$ cat src/rtl/bat_ctrl_pkg.sv
// Shared constants for the BatAmateur microsequencer: opcode groups, microstep
// states and the idle control word.
package bat_ctrl_pkg;

   typedef enum logic [2:0] {S_F0, S_F1, S_E1, S_E2, S_E3, S_HALT} state_e;

   // Instruction group as decoded from INSTR[15:12]
   typedef enum logic [2:0] {C_REG, C_JMP, C_DMEM, C_IMEM, C_IJMP, C_EXT} iclass_e;

   localparam logic [3:0] OP_REG   = 4'b0111;
   localparam logic [3:0] OP_EXT   = 4'b1111;
   localparam logic [3:0] SUB_NOP  = 4'b0000;
   localparam logic [3:0] SUB_HALT = 4'b0001;
   localparam logic [3:0] SUB_CALL = 4'b0010;
   localparam logic [3:0] SUB_RET  = 4'b0011;
   localparam logic [4:0] ALU_MOV  = 5'b11111;
   localparam logic [4:0] ALU_INC  = 5'b11110;

   typedef struct packed {
      logic       pc_inc;
      logic       pc_rw;
      logic       pc_en;
      logic       mar_load;
      logic       mar_en;
      logic       ram_rw;
      logic       ram_en;
      logic       ir_load;
      logic       ir_en;
      logic       alu_en;
      logic [4:0] alu_op;
      logic       stk_en;
   } ctrl_t;

   localparam ctrl_t CTRL_IDLE = '{pc_inc: 1'b0, pc_rw: 1'b1, pc_en: 1'b0, mar_load: 1'b0,
                                   mar_en: 1'b1, ram_rw: 1'b1, ram_en: 1'b0, ir_load: 1'b1,
                                   ir_en: 1'b0, alu_en: 1'b0, alu_op: 5'd0, stk_en: 1'b0};

   function automatic iclass_e iclass(input logic [3:0] op);
      if (op == OP_REG) return C_REG;
      if (op == OP_EXT) return C_EXT;
      case (op[3:2])
         2'b00:   return C_DMEM;
         2'b01:   return C_JMP;
         2'b10:   return C_IMEM;
         default: return C_IJMP;
      endcase
   endfunction

   // cc: 00 always, 01 on Z, 10 on !Z, 11 never
   function automatic logic cond_ok(input logic [1:0] cc, input logic z);
      case (cc)
         2'b00:   return 1'b1;
         2'b01:   return z;
         2'b10:   return !z;
         default: return 1'b0;
      endcase
   endfunction

endpackage

$ cat src/rtl/bat_sequencer_if.sv
// Control/status bus between the microsequencer (master) and the datapath (slave).
interface bat_sequencer_if #(
   parameter int NREGS  = 8,
   parameter int ADDR_W = 8
);
   logic [15:0]       INSTR;
   logic [7:0]        ALU_REG;
   logic              MEM_RDY;
   logic [ADDR_W-1:0] PC_VAL;
   logic              PC_INC, PC_RW, PC_EN;
   logic              MAR_LOAD, MAR_EN;
   logic              RAM_RW, RAM_EN;
   logic              IR_LOAD, IR_EN;
   logic [NREGS-1:0]  REGS_INC, REGS_RW, REGS_EN;
   logic              ALU_EN;
   logic [4:0]        ALU_OP;
   logic              STK_EN;
   logic [ADDR_W-1:0] STK_ADDR;
   logic              HALTED, STK_ERR;

   modport master (
      input  INSTR, ALU_REG, MEM_RDY, PC_VAL,
      output PC_INC, PC_RW, PC_EN, MAR_LOAD, MAR_EN, RAM_RW, RAM_EN, IR_LOAD, IR_EN,
             REGS_INC, REGS_RW, REGS_EN, ALU_EN, ALU_OP, STK_EN, STK_ADDR, HALTED, STK_ERR
   );

   modport slave (
      output INSTR, ALU_REG, MEM_RDY, PC_VAL,
      input  PC_INC, PC_RW, PC_EN, MAR_LOAD, MAR_EN, RAM_RW, RAM_EN, IR_LOAD, IR_EN,
             REGS_INC, REGS_RW, REGS_EN, ALU_EN, ALU_OP, STK_EN, STK_ADDR, HALTED, STK_ERR
   );
endinterface

$ cat src/rtl/bat_ret_stack.sv
// Return-address LIFO for CALL/RET; pushes when full and pops when empty are ignored.
module bat_ret_stack #(
   parameter int DEPTH = 4,
   parameter int W     = 8
) (
   input  logic         clk_i,
   input  logic         rst_ni,
   input  logic         push_i,
   input  logic         pop_i,
   input  logic [W-1:0] data_i,
   output logic [W-1:0] top_o,
   output logic         full_o,
   output logic         empty_o
);
   localparam int CW = $clog2(DEPTH + 1);
   localparam int AW = (DEPTH > 1) ? $clog2(DEPTH) : 1;

   logic [W-1:0]  mem_q [DEPTH];
   logic [CW-1:0] cnt_q;

   assign full_o  = (cnt_q == CW'(DEPTH));
   assign empty_o = (cnt_q == '0);
   assign top_o   = empty_o ? '0 : mem_q[AW'(cnt_q - 1'b1)];

   always_ff @(negedge clk_i) begin
      if (!rst_ni) begin
         cnt_q <= '0;
      end else if (push_i && !full_o) begin
         mem_q[AW'(cnt_q)] <= data_i;
         cnt_q             <= cnt_q + 1'b1;
      end else if (pop_i && !empty_o) begin
         cnt_q <= cnt_q - 1'b1;
      end
   end
endmodule

$ cat src/rtl/bat_sequencer.sv
// Parametrised BatAmateur microsequencer, one microstep per falling clock edge.
// Optional CALL/RET return stack built when BAT_CALL_STACK_EN is defined.
module bat_sequencer
   import bat_ctrl_pkg::*;
#(
   parameter int NREGS       = 8,
   parameter int ADDR_W      = 8,
   parameter int STACK_DEPTH = 4
) (
   input  logic            CLK,
   input  logic            RST,
   bat_sequencer_if.master bus
);
   state_e           state_q, state_d;
   iclass_e          cls;
   ctrl_t            ctrl;
   logic [NREGS-1:0] r_inc, r_rw, r_en, ab_oh;
   logic [4:0]       aop;
   logic [3:0]       sub;
   logic [2:0]       rx, ry;
   logic             st, cond, regs_ok, ir2mar, ir2pc, xfer;

`ifdef BAT_CALL_STACK_EN
   logic              stk_push, stk_pop, stk_full, stk_empty, stk_err_q, stk_err_d;
   logic [ADDR_W-1:0] stk_top;

   bat_ret_stack #(.DEPTH(STACK_DEPTH), .W(ADDR_W)) u_stk (
      .clk_i(CLK), .rst_ni(RST), .push_i(stk_push), .pop_i(stk_pop), .data_i(bus.PC_VAL),
      .top_o(stk_top), .full_o(stk_full), .empty_o(stk_empty)
   );
`endif

   // Index decode; indices beyond the register file select nothing
   function automatic logic [NREGS-1:0] oh(input logic [2:0] i);
      for (int k = 0; k < NREGS; k++) oh[k] = (int'(i) == k);
   endfunction

   assign cls     = iclass(bus.INSTR[15:12]);
   assign aop     = bus.INSTR[11:7];
   assign sub     = bus.INSTR[11:8];
   assign rx      = bus.INSTR[5:3];
   assign ry      = bus.INSTR[2:0];
   assign st      = bus.INSTR[13];
   assign cond    = cond_ok(bus.INSTR[13:12], bus.ALU_REG[0]);
   assign regs_ok = (int'(rx) < NREGS) && (int'(ry) < NREGS);
   assign ab_oh   = bus.INSTR[12] ? oh(3'd1) : oh(3'd0);

   always_comb begin
      ctrl    = CTRL_IDLE;
      r_inc   = '0;
      r_rw    = '1;
      r_en    = '0;
      ir2mar  = 1'b0;
      ir2pc   = 1'b0;
      xfer    = 1'b0;
      state_d = state_q;
`ifdef BAT_CALL_STACK_EN
      stk_push  = 1'b0;
      stk_pop   = 1'b0;
      stk_err_d = stk_err_q;
`endif
      case (state_q)
         S_F0: begin
            ctrl.pc_en    = 1'b1;
            ctrl.mar_load = 1'b1;
            state_d       = S_F1;
         end
         S_F1: begin
            ctrl.ram_en = 1'b1;
            ctrl.ir_en  = 1'b1;
            if (bus.MEM_RDY) begin
               ctrl.pc_inc = 1'b1;
               ctrl.pc_rw  = 1'b0;
            end
            state_d = S_E1;
         end
         S_E1: begin
            state_d = S_F0;
            case (cls)
               C_REG: if (regs_ok) begin
                  if (aop == ALU_MOV) begin
                     r_en = oh(rx) | oh(ry);
                     r_rw = ~oh(rx);
                  end else if (aop == ALU_INC) begin
                     r_inc = oh(rx);
                     r_rw  = ~oh(rx);
                  end else begin
                     state_d = S_E2;
                     if (rx != 3'd0) begin
                        r_en = oh(rx) | oh(3'd0);
                        r_rw = ~oh(3'd0);
                     end
                  end
               end
               C_JMP: ir2pc = cond;
               C_DMEM, C_IMEM, C_IJMP: begin
                  ir2mar  = 1'b1;
                  state_d = S_E2;
               end
               C_EXT: begin
                  if (sub == SUB_HALT) state_d = S_HALT;
`ifdef BAT_CALL_STACK_EN
                  // Stack misuse leaves the stack untouched and stops the machine
                  if (sub == SUB_CALL) begin
                     if (stk_full) begin
                        stk_err_d = 1'b1;
                        state_d   = S_HALT;
                     end else begin
                        stk_push = 1'b1;
                        ir2pc    = 1'b1;
                     end
                  end
                  if (sub == SUB_RET) begin
                     if (stk_empty) begin
                        stk_err_d = 1'b1;
                        state_d   = S_HALT;
                     end else begin
                        stk_pop     = 1'b1;
                        ctrl.stk_en = 1'b1;
                        ctrl.pc_en  = 1'b1;
                        ctrl.pc_rw  = 1'b0;
                     end
                  end
`endif
               end
               default: ;
            endcase
         end
         S_E2: begin
            state_d = S_F0;
            case (cls)
               C_REG: begin
                  state_d = S_E3;
                  if (ry != 3'd1) begin
                     r_en = oh(ry) | oh(3'd1);
                     r_rw = ~oh(3'd1);
                  end
               end
               C_DMEM: xfer = 1'b1;
               C_IMEM: begin
                  ctrl.ram_en   = 1'b1;
                  ctrl.mar_load = 1'b1;
                  state_d       = S_E3;
               end
               C_IJMP: if (cond) begin
                  ctrl.ram_en = 1'b1;
                  ctrl.pc_en  = 1'b1;
                  ctrl.pc_rw  = 1'b0;
               end
               default: ;
            endcase
         end
         S_E3: begin
            state_d = S_F0;
            if (cls == C_REG) begin
               ctrl.alu_en = 1'b1;
               ctrl.alu_op = aop;
               r_en        = bus.INSTR[6] ? oh(3'd0) : oh(3'd1);
               r_rw        = ~r_en;
            end
            if (cls == C_IMEM) xfer = 1'b1;
         end
         S_HALT:  state_d = S_HALT;
         default: state_d = S_F0;
      endcase

      if (ir2mar) begin
         ctrl.ir_en    = 1'b1;
         ctrl.ir_load  = 1'b0;
         ctrl.mar_load = 1'b1;
      end
      if (ir2pc) begin
         ctrl.ir_en   = 1'b1;
         ctrl.ir_load = 1'b0;
         ctrl.pc_en   = 1'b1;
         ctrl.pc_rw   = 1'b0;
      end
      // Store reads the selected A/B register; load writes it
      if (xfer) begin
         ctrl.ram_en = 1'b1;
         ctrl.ram_rw = ~st;
         r_en        = ab_oh;
         if (!st) r_rw = ~ab_oh;
      end
      if (ctrl.ram_en && !bus.MEM_RDY) state_d = state_q;
      if (!RST) begin
         ctrl  = CTRL_IDLE;
         r_inc = '0;
         r_rw  = '1;
         r_en  = '0;
      end
   end

   always_ff @(negedge CLK) begin
      if (!RST) state_q <= S_F0;
      else      state_q <= state_d;
   end

   assign bus.PC_INC   = ctrl.pc_inc;
   assign bus.PC_RW    = ctrl.pc_rw;
   assign bus.PC_EN    = ctrl.pc_en;
   assign bus.MAR_LOAD = ctrl.mar_load;
   assign bus.MAR_EN   = ctrl.mar_en;
   assign bus.RAM_RW   = ctrl.ram_rw;
   assign bus.RAM_EN   = ctrl.ram_en;
   assign bus.IR_LOAD  = ctrl.ir_load;
   assign bus.IR_EN    = ctrl.ir_en;
   assign bus.ALU_EN   = ctrl.alu_en;
   assign bus.ALU_OP   = ctrl.alu_op;
   assign bus.REGS_INC = r_inc;
   assign bus.REGS_RW  = r_rw;
   assign bus.REGS_EN  = r_en;
   assign bus.HALTED   = RST && (state_q == S_HALT);

   logic unused_flags;
   assign unused_flags = ^bus.ALU_REG[7:1];

`ifdef BAT_CALL_STACK_EN
   always_ff @(negedge CLK) begin
      if (!RST) stk_err_q <= 1'b0;
      else      stk_err_q <= stk_err_d;
   end

   assign bus.STK_EN   = ctrl.stk_en;
   assign bus.STK_ADDR = ctrl.stk_en ? stk_top : '0;
   assign bus.STK_ERR  = RST && stk_err_q;
`else
   localparam int unused_stack_depth = STACK_DEPTH;
   logic unused_stk;
   assign unused_stk   = ^{bus.PC_VAL, ctrl.stk_en};
   assign bus.STK_EN   = 1'b0;
   assign bus.STK_ADDR = '0;
   assign bus.STK_ERR  = 1'b0;
`endif
endmodule

$ cat src/flat_wrapper.sv
// flat-port wrapper written by rule: the top's interface ports become plain ports
module bat_sequencer_flat import bat_ctrl_pkg::*;
#(
   parameter int NREGS       = 8,
   parameter int ADDR_W      = 8,
   parameter int STACK_DEPTH = 4
)
  (CLK, RST, bus_INSTR, bus_ALU_REG, bus_MEM_RDY, bus_PC_VAL, bus_PC_INC, bus_PC_RW, bus_PC_EN, bus_MAR_LOAD, bus_MAR_EN, bus_RAM_RW, bus_RAM_EN, bus_IR_LOAD, bus_IR_EN, bus_REGS_INC, bus_REGS_RW, bus_REGS_EN, bus_ALU_EN, bus_ALU_OP, bus_STK_EN, bus_STK_ADDR, bus_HALTED, bus_STK_ERR);
  bat_sequencer_if #(.NREGS(NREGS), .ADDR_W(ADDR_W)) bus_i ();
  input  logic CLK;
  input  logic RST;
  input wire logic [$bits(bus_i.INSTR)-1:0] bus_INSTR;
  input wire logic [$bits(bus_i.ALU_REG)-1:0] bus_ALU_REG;
  input wire logic [$bits(bus_i.MEM_RDY)-1:0] bus_MEM_RDY;
  input wire logic [$bits(bus_i.PC_VAL)-1:0] bus_PC_VAL;
  output wire logic [$bits(bus_i.PC_INC)-1:0] bus_PC_INC;
  output wire logic [$bits(bus_i.PC_RW)-1:0] bus_PC_RW;
  output wire logic [$bits(bus_i.PC_EN)-1:0] bus_PC_EN;
  output wire logic [$bits(bus_i.MAR_LOAD)-1:0] bus_MAR_LOAD;
  output wire logic [$bits(bus_i.MAR_EN)-1:0] bus_MAR_EN;
  output wire logic [$bits(bus_i.RAM_RW)-1:0] bus_RAM_RW;
  output wire logic [$bits(bus_i.RAM_EN)-1:0] bus_RAM_EN;
  output wire logic [$bits(bus_i.IR_LOAD)-1:0] bus_IR_LOAD;
  output wire logic [$bits(bus_i.IR_EN)-1:0] bus_IR_EN;
  output wire logic [$bits(bus_i.REGS_INC)-1:0] bus_REGS_INC;
  output wire logic [$bits(bus_i.REGS_RW)-1:0] bus_REGS_RW;
  output wire logic [$bits(bus_i.REGS_EN)-1:0] bus_REGS_EN;
  output wire logic [$bits(bus_i.ALU_EN)-1:0] bus_ALU_EN;
  output wire logic [$bits(bus_i.ALU_OP)-1:0] bus_ALU_OP;
  output wire logic [$bits(bus_i.STK_EN)-1:0] bus_STK_EN;
  output wire logic [$bits(bus_i.STK_ADDR)-1:0] bus_STK_ADDR;
  output wire logic [$bits(bus_i.HALTED)-1:0] bus_HALTED;
  output wire logic [$bits(bus_i.STK_ERR)-1:0] bus_STK_ERR;
  assign bus_i.INSTR = bus_INSTR;
  assign bus_i.ALU_REG = bus_ALU_REG;
  assign bus_i.MEM_RDY = bus_MEM_RDY;
  assign bus_i.PC_VAL = bus_PC_VAL;
  assign bus_PC_INC = bus_i.PC_INC;
  assign bus_PC_RW = bus_i.PC_RW;
  assign bus_PC_EN = bus_i.PC_EN;
  assign bus_MAR_LOAD = bus_i.MAR_LOAD;
  assign bus_MAR_EN = bus_i.MAR_EN;
  assign bus_RAM_RW = bus_i.RAM_RW;
  assign bus_RAM_EN = bus_i.RAM_EN;
  assign bus_IR_LOAD = bus_i.IR_LOAD;
  assign bus_IR_EN = bus_i.IR_EN;
  assign bus_REGS_INC = bus_i.REGS_INC;
  assign bus_REGS_RW = bus_i.REGS_RW;
  assign bus_REGS_EN = bus_i.REGS_EN;
  assign bus_ALU_EN = bus_i.ALU_EN;
  assign bus_ALU_OP = bus_i.ALU_OP;
  assign bus_STK_EN = bus_i.STK_EN;
  assign bus_STK_ADDR = bus_i.STK_ADDR;
  assign bus_HALTED = bus_i.HALTED;
  assign bus_STK_ERR = bus_i.STK_ERR;
  bat_sequencer #(.NREGS(NREGS), .ADDR_W(ADDR_W), .STACK_DEPTH(STACK_DEPTH)) u_core (.CLK(CLK), .RST(RST), .bus(bus_i));
endmodule
$ cat config.mk
export PLATFORM = ihp-sg13g2
export DESIGN_NAME = bat_sequencer_flat
export DESIGN_NICKNAME = d
export VERILOG_FILES = /design/src/rtl/bat_ctrl_pkg.sv /design/src/rtl/bat_sequencer_if.sv /design/src/rtl/bat_ret_stack.sv /design/src/rtl/bat_sequencer.sv /design/src/flat_wrapper.sv
export SDC_FILE = /design/constraint.sdc
export NUM_CORES = 1
export LEC_CHECK = 0
export BUFFER_PORTS_ARGS = -buffer_cell sg13g2_buf_2
export CAP_MARGIN = 20
export CORE_MARGIN = 18
export CORE_UTILIZATION = 45
export CTS_CLUSTER_SIZE = 6
export DETAILED_ROUTE_END_ITERATION = 16
export GPL_ROUTABILITY_DRIVEN = 0
export PLACE_DENSITY = 0.82
export SLEW_MARGIN = 25
export SYNTH_ARGS = -nofsm -noshare
export SYNTH_HDL_FRONTEND = slang
export SYNTH_SLANG_ARGS = --single-unit
$ cat constraint.sdc
create_clock -name CLK -period 1.54 [get_ports CLK]
set_input_delay 0.308 -clock CLK [delete_from_list [all_inputs] [get_ports CLK]]
set_output_delay 0.308 -clock CLK [all_outputs]
set_load 0.01 [all_outputs]
* Word level (Yosys, flattened, before mapping) *
Index checks and enable logic that the tools add are counted.

operators by class
  equal/unequal tests = 34
  muxes and demuxes = 68
  bitwise operators = 5
  reductions and logical operators = 13

operators with widths
  cell                  number
  $mux W8               22
  $pmux W8 S3           2
  $eq A3 B3 Y1 const B  12
  $eq A3 B2 Y1 const B  8
  $not A8 Y8            3
  $mux W2               11
  $mux W3               7
  $pmux W3 S3           2
  $mux W16              1
  $pmux W3 S5           1
  $mux W1               14
  $eq A3 B1 Y1 const B  4
  $logic_not A3 Y1      4
  $mux W6               2
  $eq A5 B5 Y1 const B  2
  $or A8 B8 Y8          1
  $pmux W1 S2           4
  $eq A2 B1 Y1 const B  2
  $eq A2 B2 Y1 const B  2
  $eq A4 B1 Y1 const B  1
  $eq A4 B3 Y1 const B  1
  $eq A4 B4 Y1 const B  1
  $logic_not A2 Y1      2
  $pmux W2 S2           1
  8 further kinds       10

storage, ports and cells
  bits in registers = 3
  bits of input ports = 35
  output and inout port bits = 50
  logic and storage cells = 121

* Depth between registers and ports, before layout *
Gate-level depths: netlist of the first run.

  depth in word-level cells = 12
  depth in mapped cells = 8
  gate-level depth less buffers = 5

==> impl_metrics.py, run 1 <==
metrics = {
    "sta": {
        "maxSlewViolCount": 0,
        "fin_setup_tns_ns": -24.45,
        "rsz0062_at_grt": "yes",
        "finClkSkew_ns": 0.00748,
        "hold_violations": 0,
        "drv_fanout": 0,
        "tightest_slew_ns": 0.358,
        "setup_viol": 42,
        "worst_slack_ns": -0.693,
        "slew_headroom_pct": 85.7,
    },
    "drt": {
        "dr_total_vias": 2100,
        "drtAntennaViolNets": 0,
        "detail_route.wl_per_cell_um": 28.3,
        "vias_per_cell": 6.52,
        "drtPass1Iterations": 4,
        "dr.first_iter.drc_count": 330,
        "drt-total-wl_mm": 9.10,
        "drc": 0,
    },
    "global_routing": {
        "grt_pass1_vias": 1838,
        "grt_max_degree": 9,
        "overflow": 0,
        "track_usage_pct": 9.40,
        "grt_first_pass_wirelength_mm": 11.3,
        "antenna_found_initial": 0,
    },
    "clock_tree": {
        "cts.clk_slew.worst_paths_ns": 0.03,
        "worstSkewPairLatency_ns": 0.18,
        "cts-root-buf": "buf_2",
        "numCtsBuffers": 3,
        "cts.path.max_buffers": 2,
        "hold_buffers": 0,
        "htree_levels": 1,
        "clock_sinks": 3,
        "cts_tree": "done",
    },
    "worst_setup_path": {
        "reg2reg_from": "u_core.state_q[0]$_SDFFE_NN0N_",
        "worst-path-buf-inv": 4,
        "startpoint_type": "flip-flop",
        "crit_required_ns": 1.23,
        "arrival_ns": 1.93,
        "crit_path_max_fanout": 7,
        "max_stage_delay_ns": 0.25,
        "worstSetupPathType": "reg2out",
        "cp_slowest_cell": "dfrbpq_2",
        "path_cells": "buf_1 > a21oi_1 > nor4_2 > buf_1 > a22oi_1 > inv_1 > buf_2",
        "cp_common_cell": "buf_1",
        "crit_start": "u_core.state_q[0]$_SDFFE_NN0N_",
        "critPathTopFamily": "buffers and inverters",
        "critPathCaptureType": "output pin",
    },
    "floorplan": {
        "die_area_um2": 10200,
        "die_w_um": 101,
        "fp-row-count": 16,
        "die_y_um": 101,
        "initial_core_util_pct": 48.9,
        "num_io_pins": 85,
        "taps": 0,
        "core_um2": 3890,
    },
    "hold_path": {
        "hp-start": "u_core.state_q[1]$_SDFFE_NN0N_",
        "holdCritPathClass": "reg2reg",
    },
    "layout": {
        "finalNonFillerCells": 322,
        "nNetsFinal": 358,
        "synthToLayoutAreaGrowth_pct": 83.3,
        "antenna_cells": 0,
        "largest_register_ff_count": 3,
        "drive_above_1_share_pct": 41.6,
        "reg_top3": "u_core.state_q (3)",
        "regMostFlops": "u_core.state_q",
    },
    "logic_synthesis": {
        "synthesis.area_um2": 1900,
        "netlist.area_leader.share_pct": 7.73,
        "yosysMostFrequentCell": "nor2_1",
        "ys_ff_latch": 3,
        "post_synth_num_cell_types": 31,
        "yosysSeqAreaShare_pct": 7.73,
        "synth.yosys.warnings": 1,
        "yosys.area.top_type": "dfrbpq_1",
        "synth_flop_cell": "dfrbpq_1",
        "synth_area_per_cell_um2": 10.1,
        "syn_inst": 189,
        "synth_area_leaders": "dfrbpq_1, o21ai_1, nor3_1",
        "synthTopCellsByCount": "nor2_1, buf_1, o21ai_1",
    },
    "place": {
        "dp_hpwl_mm": 5.39,
        "io_buffer_count": 58,
        "placed_cells": 298,
    },
    "power": {
        "ir_worst_vdd_v": 0.00256,
        "p_leak_nw": 62.4,
        "pwr_density_cell_nw_per_um2": 213,
        "power_mw": 0.741,
    },
    "run_status": {
        "violations": "negative setup slack",
        "outcome": "finished with violations",
    },
    "flow_run": {
        "drv_cap": 0,
    },
}
## tightest hold or removal path, cell delays in order, from the launching register on
cell and delay (ns):
dfrbpq_2 0.19, buf_8 0.09, buf_2 0.09, buf_16 0.08, o21ai_1 0.09, nor2b_1 0.04
## power by group
group,internal (mW),total [mW],switching [mW]
registers,0.126,0.142,0.0158
clock network,0.0464,0.0942,0.0478
logic,0.258,0.505,0.247
total,0.430,0.741,0.311
## worst paths after layout
| path | slack, ns | to | depth (start not counted) |
|---|---|---|---|
| min reg2reg | 0.62 | u_core.state_q[1]$_SDFFE_NN0N_ | 5 |
| min | 0.62 | u_core.state_q[1]$_SDFFE_NN0N_ | 5 |
| max | -0.69 | bus_REGS_EN[4] | 7 |
| max reg2reg | 0.35 | u_core.state_q[0]$_SDFFE_NN0N_ | 8 |
## per-stage QoR
stage	instance area, µm²	worst slack (ns)	hold WS [ns]	utilization (%)
after global placement	2880	-0.441	0.542	74.0
after global routing	3490	-0.791	0.650	89.6
after floorplan	2140	-0.327	0.437	-
after detailed placement	2880	-0.461	0.543	74.0
final	3490	-0.693	0.619	89.6
after CTS	3230	-0.633	0.576	83.0
## cell families after synthesis
group,after synthesis,share of synthesized area [%]
AND/OR/NAND/NOR,119,58.4
buffers and inverters,32,15.0
AO/OA/AOI/OAI,31,16.3
flip-flops,3,7.73
other,2,0.763
XOR/XNOR,1,0.763
multiplexers,1,1.05
## repair_timing
action | in CTS | in global routing
setup buffers | 13 | 13
resized for setup | 27 | 36
endpoints found under the setup margin | 42 | 42
pin swaps | 19 | 21
## cells in the final DEF, fill, tap and decap left out
cell and count:
nor2_2 7, nor2b_2 7, xnor2_1 1, and4_1 2, nand3b_1 2, buf_4 4
or2_1 6, nor3_2 8, o21ai_1 15, nand2b_1 8, tiehi 4, buf_8 10
mux2_2 1, nand2_1 6, buf_2 69, nor2b_1 5, nand2b_2 4, nand2_2 7
a22oi_1 7, and2_2 1, inv_1 11, inv_2 1, nand4_1 11, and2_1 10
buf_16 4, nand3_1 8, dfrbpq_2 3, buf_1 54, nor2_1 10, and3_1 3
a221oi_1 3, tielo 10, a21oi_2 1, nor4_2 7, nor3_1 7, a21oi_1 5
## cell type report
| type | instances | area (µm²) |
|---|---|---|
| clock buffers | 3 | 27.2 |
| repair buffers | 138 | 1470 |
| multi-input cells | 152 | 1670 |
| inverters | 8 | 45.4 |
| tie cells | 14 | 102 |
| fillers | 128 | 405 |
| clock inverters | 4 | 21.8 |
| flip-flops and latches | 3 | 152 |
## layer usage
layer | vias to the layer above | global-route usage (%) | routed length (µm)
Metal1 | 906 | - | -
Metal2 | 970 | 23.8 | 3960
Metal3 | 217 | 14.5 | 3770
Metal4 | 7 | 0.607 | 1310
Metal5 | - | 0 | 63
No activity file was read; power rests on OpenSTA's default activity.
==> run 2, diff against run 1 <==
Settings changed: SETUP_SLACK_MARGIN from default to 0.02.
==> run 2 against run 1 <==
  * The flow still finishes with violations (negative setup slack)
  * Setup slack worse by 0.023 ns
  * Final cell count did not move
  * Power is 1.3% lower
  * First-iteration DRC count shrank 24%
  * Clock power increased by 5.9%
  * Sequential power is 4% lower
  * Flip-flop and latch count unchanged
  * Clock skew down 0.0046 ns
  * Critical path type unchanged
  * Largest cell class unchanged
  * Largest power group unchanged
==> impl_metrics.py, run 2 (synthesis gave the netlist of run 1 again) <==
metrics = {
    "run_status": {
        "outcome": "finished with violations",
        "violations": "negative setup slack",
    },
    "sta": {
        "rsz0062_at_grt": "yes",
        "setup_viol": 42,
        "finClkSkew_ns": 0.00284,
        "fin_setup_tns_ns": -24.68,
        "maxSlewViolCount": 0,
        "drv_fanout": 0,
        "hold_violations": 0,
        "tightest_slew_ns": 0.250,
        "worst_slack_ns": -0.716,
        "slew_headroom_pct": 90.0,
    },
    "floorplan": {
        "core_um2": 3890,
        "num_io_pins": 85,
        "fp-row-count": 16,
        "die_w_um": 101,
        "taps": 0,
        "die_y_um": 101,
        "initial_core_util_pct": 48.9,
        "die_area_um2": 10200,
    },
    "global_routing": {
        "grt_max_degree": 9,
        "antenna_found_initial": 0,
        "overflow": 0,
        "track_usage_pct": 10.3,
        "grt_pass1_vias": 1838,
        "grt_first_pass_wirelength_mm": 12.2,
    },
    "drt": {
        "drtAntennaViolNets": 0,
        "highest_layer": "Metal4",
        "detail_route.wl_per_cell_um": 26.1,
        "dr_total_vias": 1971,
        "dr.first_iter.drc_count": 250,
        "drc": 0,
        "wl_metal4_um": 817,
        "drt-total-wl_mm": 8.40,
        "drtPass1Iterations": 4,
        "wl_metal2_mm": 3.97,
        "routed-wl-metal3_mm": 3.62,
        "vias_per_cell": 6.12,
    },
    "layout": {
        "register_area_um2": 152,
        "final_area_um2": 3490,
        "layout_common_cells": "buf_2, buf_1, o21ai_1",
        "n_fill_cell": 130,
        "drive_above_1_share_pct": 39.4,
        "layout_commonest_cell": "buf_2",
        "multi_input_area_um2": 1650,
        "synthToLayoutAreaGrowth_pct": 83.5,
        "reg_top3": "u_core.state_q (3)",
        "nNetsFinal": 358,
        "regMostFlops": "u_core.state_q",
        "fin_util_pct": 89.7,
        "antenna_cells": 0,
        "largest_register_ff_count": 3,
    },
    "place": {
        "dp_hpwl_mm": 5.38,
        "dp_slack_ns": -0.489,
        "io_buffer_count": 58,
        "placed_cell_area_um2": 2910,
    },
    "power": {
        "ir_worst_vdd_v": 0.00281,
        "pwr_density_cell_nw_per_um2": 210,
        "power_mw": 0.732,
        "p_leak_nw": 63.1,
    },
    "hold_path": {
        "holdCritPathClass": "reg2reg",
    },
    "clock_tree": {
        "worstSkewPairLatency_ns": 0.19,
        "cts.clk_slew.worst_paths_ns": 0.04,
        "hold_buffers": 0,
        "cts-root-buf": "buf_2",
        "clock_sinks": 3,
        "numCtsBuffers": 3,
        "htree_levels": 1,
        "cts_tree": "done",
        "cts.path.max_buffers": 2,
    },
    "worst_setup_path": {
        "critPathCaptureType": "output pin",
        "worstSetupPathType": "reg2out",
        "arrival_ns": 1.95,
        "crit_required_ns": 1.23,
        "crit_path_max_fanout": 8,
        "startpoint_type": "flip-flop",
    },
    "flow_run": {
        "drv_cap": 0,
    },
}
run 2: cell types whose count changed in the layout (fill, tap and decap cells not counted), moves of 2 or more:
cell	before	now
nand2b_2	4	2
buf_2	69	66
buf_8	10	13
buf_4	4	1
buf_1	54	57
nand2b_1	8	10
run 2: per-layer routing:
layer   vias to the layer above  global-route usage [%]
Metal1                      906                       -
Metal2                      906                    27.1
Metal3                      159                    15.1
Metal4                        0                   0.701
Metal5                        -                       0
run 2: worst max-delay path: stages (launching register included):
cell and delay [ns]:
dfrbpq_2 0.20, nor2b_2 0.12, nand2_2 0.07, nor2_2 0.12, buf_8 0.12, nand4_1 0.13
o21ai_1 0.10, buf_2 0.13
run 2: area by class of cell:
cell class,count,area share [%]
Sequential cell,3,4.37
Clock buffer,3,0.780
Clock inverter,4,0.624
Tie cell,14,2.91
Timing Repair Buffer,138,42.6
Multi-Input combinational cell,152,47.4
Inverter,8,1.30
run 2: final timing paths:
check	depth (start not counted)	slack [ns]	endpoint	from
max	7	-0.72	bus_REGS_EN[3]	u_core.state_q[1]$_SDFFE_NN0N_
min	4	0.52	u_core.state_q[1]$_SDFFE_NN0N_	u_core.state_q[1]$_SDFFE_NN0N_
max reg2reg	9	0.29	u_core.state_q[0]$_SDFFE_NN0N_	u_core.state_q[1]$_SDFFE_NN0N_
min reg2reg	4	0.52	u_core.state_q[1]$_SDFFE_NN0N_	u_core.state_q[1]$_SDFFE_NN0N_
run 2: power by group:
part / switching (mW) / total (mW) / internal (mW)
clock: 0.0533 / 0.0998 / 0.0465
combinational: 0.239 / 0.495 / 0.256
sequential: 0.0114 / 0.137 / 0.126
run 2: through the flow:
step           hold slack, ns  cells
2_1_floorplan           0.437    201
3_3_place_gp            0.535    301
3_5_place_dp            0.540    301
4_1_cts                 0.518    315
5_1_grt                 0.536    322
6_report                0.515    322
run 2: timing repair:
action | CTS | global route
setup endpoints to repair | 42 | 42
setup buffers | 9 | 9
resized for setup | 37 | 16
pin swaps | 28 | 14
==> run 3, diff against run 2 <==
Settings changed: ABC_AREA from default to 1, CORE_UTILIZATION 45 to 44, HOLD_SLACK_MARGIN from default to 0.05, SKIP_CTS_REPAIR_TIMING from default to 1.
==> run 3 against run 2 <==
  * The flow still finishes with violations (negative setup slack)
  * Via count shrank 12%
  * Flip-flop and latch count is the same
  * Sequential power grew 27%
  * Area after synthesis shrank 5.1%
  * Global-route usage shrank 2.1 points
  * Non-clock buffer count shrank 11
  * Clock power shrank 8.2%
==> impl_metrics.py, run 3 <==
metrics = {
    "run_status": {
        "outcome": "finished with violations",
        "violations": "negative setup slack",
    },
    "place": {
        "placed_cells": 334,
        "io_buffer_count": 58,
        "dp_hpwl_mm": 5.26,
        "dp_slack_ns": -0.501,
        "placed_cell_area_um2": 2980,
    },
    "drt": {
        "detail_route.wl_per_cell_um": 18.2,
        "vias_per_cell": 5.00,
        "dr_total_vias": 1725,
        "drc": 0,
        "drtAntennaViolNets": 0,
        "dr.first_iter.drc_count": 101,
        "drtPass1Iterations": 4,
        "drt-total-wl_mm": 6.29,
    },
    "logic_synthesis": {
        "syn_inst": 213,
        "synthTopCellsByCount": "nand2_1, nor2_1, inv_1",
        "ys_ff_latch": 3,
        "yosysMostFrequentCell": "nand2_1",
        "netlist.area_leader.share_pct": 17.3,
        "synth_flop_cell": "dfrbpq_1",
        "synth.yosys.warnings": 1,
        "post_synth_num_cell_types": 24,
        "synth_area_per_cell_um2": 8.48,
        "yosysSeqAreaShare_pct": 8.14,
        "synthesis.area_um2": 1810,
        "yosys.area.top_type": "nand2_1",
        "synth_area_leaders": "nand2_1, nor2_1, nand3_1",
    },
    "layout": {
        "final_area_um2": 3160,
        "largest_register_ff_count": 3,
        "regMostFlops": "u_core.state_q",
        "drive_above_1_share_pct": 36.8,
        "synthToLayoutAreaGrowth_pct": 74.9,
        "nNetsFinal": 381,
        "antenna_cells": 0,
        "layout_common_cells": "buf_2, buf_1, nand2_1",
        "reg_top3": "u_core.state_q (3)",
        "layout_commonest_cell": "buf_2",
        "finalNonFillerCells": 345,
    },
    "global_routing": {
        "overflow": 0,
        "grt_first_pass_wirelength_mm": 9.41,
        "track_usage_pct": 8.22,
        "grt_max_degree": 7,
        "antenna_found_initial": 0,
        "grt_pass1_vias": 1686,
    },
    "worst_setup_path": {
        "crit_required_ns": 1.23,
        "rrSetupSlack_ns": 0.30,
        "ff2ff_path_depth": 11,
        "startpoint_type": "flip-flop",
        "reg2reg_from": "u_core.state_q[1]$_SDFFE_NN0N_",
        "r2r-end": "u_core.state_q[2]$_SDFFE_NN0N_",
        "critPathCaptureType": "output pin",
        "crit_path_max_fanout": 4,
        "worstSetupPathType": "reg2out",
        "arrival_ns": 1.94,
    },
    "power": {
        "ir_worst_vdd_v": 0.0108,
        "power_mw": 0.980,
        "pwr_density_cell_nw_per_um2": 310,
        "p_leak_nw": 64.9,
    },
    "clock_tree": {
        "cts-root-buf": "buf_2",
        "clock_sinks": 3,
        "cts_tree": "done",
        "htree_levels": 1,
        "cts.path.max_buffers": 2,
        "numCtsBuffers": 3,
        "cts.clk_slew.worst_paths_ns": 0.04,
        "worstSkewPairLatency_ns": 0.19,
    },
    "hold_path": {
        "holdPathEnd": "u_core.state_q[0]$_SDFFE_NN0N_",
        "hp-start": "u_core.state_q[0]$_SDFFE_NN0N_",
        "hold-path-cell-count": 5,
        "holdCritPathClass": "reg2reg",
    },
    "sta": {
        "setup_viol": 42,
        "worst_slack_ns": -0.713,
        "hold_violations": 0,
        "maxSlewViolCount": 0,
        "slew_headroom_pct": 92.5,
        "drv_fanout": 0,
        "tightest_slew_ns": 0.188,
        "fin_setup_tns_ns": -23.91,
        "rsz0062_at_grt": "yes",
        "finClkSkew_ns": 0.0217,
    },
    "floorplan": {
        "die_y_um": 100,
        "core_um2": 3830,
        "die_w_um": 100,
        "num_io_pins": 85,
        "initial_core_util_pct": 47.1,
        "fp-row-count": 16,
        "taps": 0,
        "die_area_um2": 10000,
    },
    "flow_run": {
        "drv_cap": 0,
    },
}
-- run 3: changes by cell type after synthesis, moves of 6 or more --
cell,previous run,this run
a22oi_1,7,0
nand2_1,13,43
nand3_1,8,22
nand2b_1,12,3
inv_1,9,32
nor2_1,16,37
nand4_1,11,5
or2_1,6,0
and2_1,10,1
-- run 3: logic make-up after synthesis --
| family | synth area share (%) |
|---|---|
| compound gates | 10.3 |
| buf+inv | 16.2 |
| flops | 8.14 |
| other cells | 0.804 |
| simple gates | 64.6 |
-- run 3: layout make-up --
type	count	area, µm²
Inverter	34	220
Tie cell	14	102
Multi-Input combinational cell	160	1530
Clock inverter	4	21.8
Sequential cell	3	152
Fill cell	178	675
Timing Repair Buffer	127	1100
Clock buffer	3	27.2
-- run 3: how the worst max path moves through the flow --
| stage | startpoint | end | slack [ns] | depth (start not counted) |
|---|---|---|---|---|
| after global placement | u_core.state_q[1]$_SDFFE_NN0N_ | bus_REGS_RW[0] | -0.46 | 10 |
| after CTS | u_core.state_q[1]$_SDFFE_NN0N_ | bus_REGS_RW[0] | -0.70 | 10 |
| after floorplan | u_core.state_q[1]$_SDFFE_NN0N_ | bus_IR_EN | -0.45 | 7 |
| after global routing | u_core.state_q[1]$_SDFFE_NN0N_ | bus_REGS_RW[0] | -0.82 | 10 |
| after detailed placement | u_core.state_q[1]$_SDFFE_NN0N_ | bus_REGS_RW[0] | -0.50 | 10 |
| final | u_core.state_q[1]$_SDFFE_NN0N_ | bus_REGS_EN[0] | -0.71 | 12 |
-- run 3: routing by layer --
metal	wire, µm	track usage (%)	vias up
Metal1	-	-	924
Metal3	2710	12.8	71
Metal5	0	0	-
Metal4	374	0.301	0
Metal2	3200	20.8	730
-- run 3: critical path: stages, from the launching register on --
cell,delay (ns)
dfrbpq_2,0.21
inv_4,0.04
buf_8,0.07
nand3_1,0.12
buf_2,0.12
nor2b_2,0.05
nor2_2,0.06
nor2_2,0.07
nor2_1,0.04
nand2_1,0.04
nand2_1,0.05
nand2_1,0.04
buf_2,0.09
-- run 3: power breakdown --
part	total (mW)	switching [mW]	internal (mW)
Combinational	0.714	0.378	0.336
Sequential	0.174	0.0224	0.152
Clock	0.0916	0.0452	0.0463
Total	0.980	0.445	0.534
-- run 3: per-stage QoR --
step	util [%]	hold slack (ns)
final	82.4	0.490
after global routing	82.4	0.514
after CTS	78.9	0.486
after detailed placement	77.8	0.475
after global placement	77.8	0.463
after floorplan	-	0.374
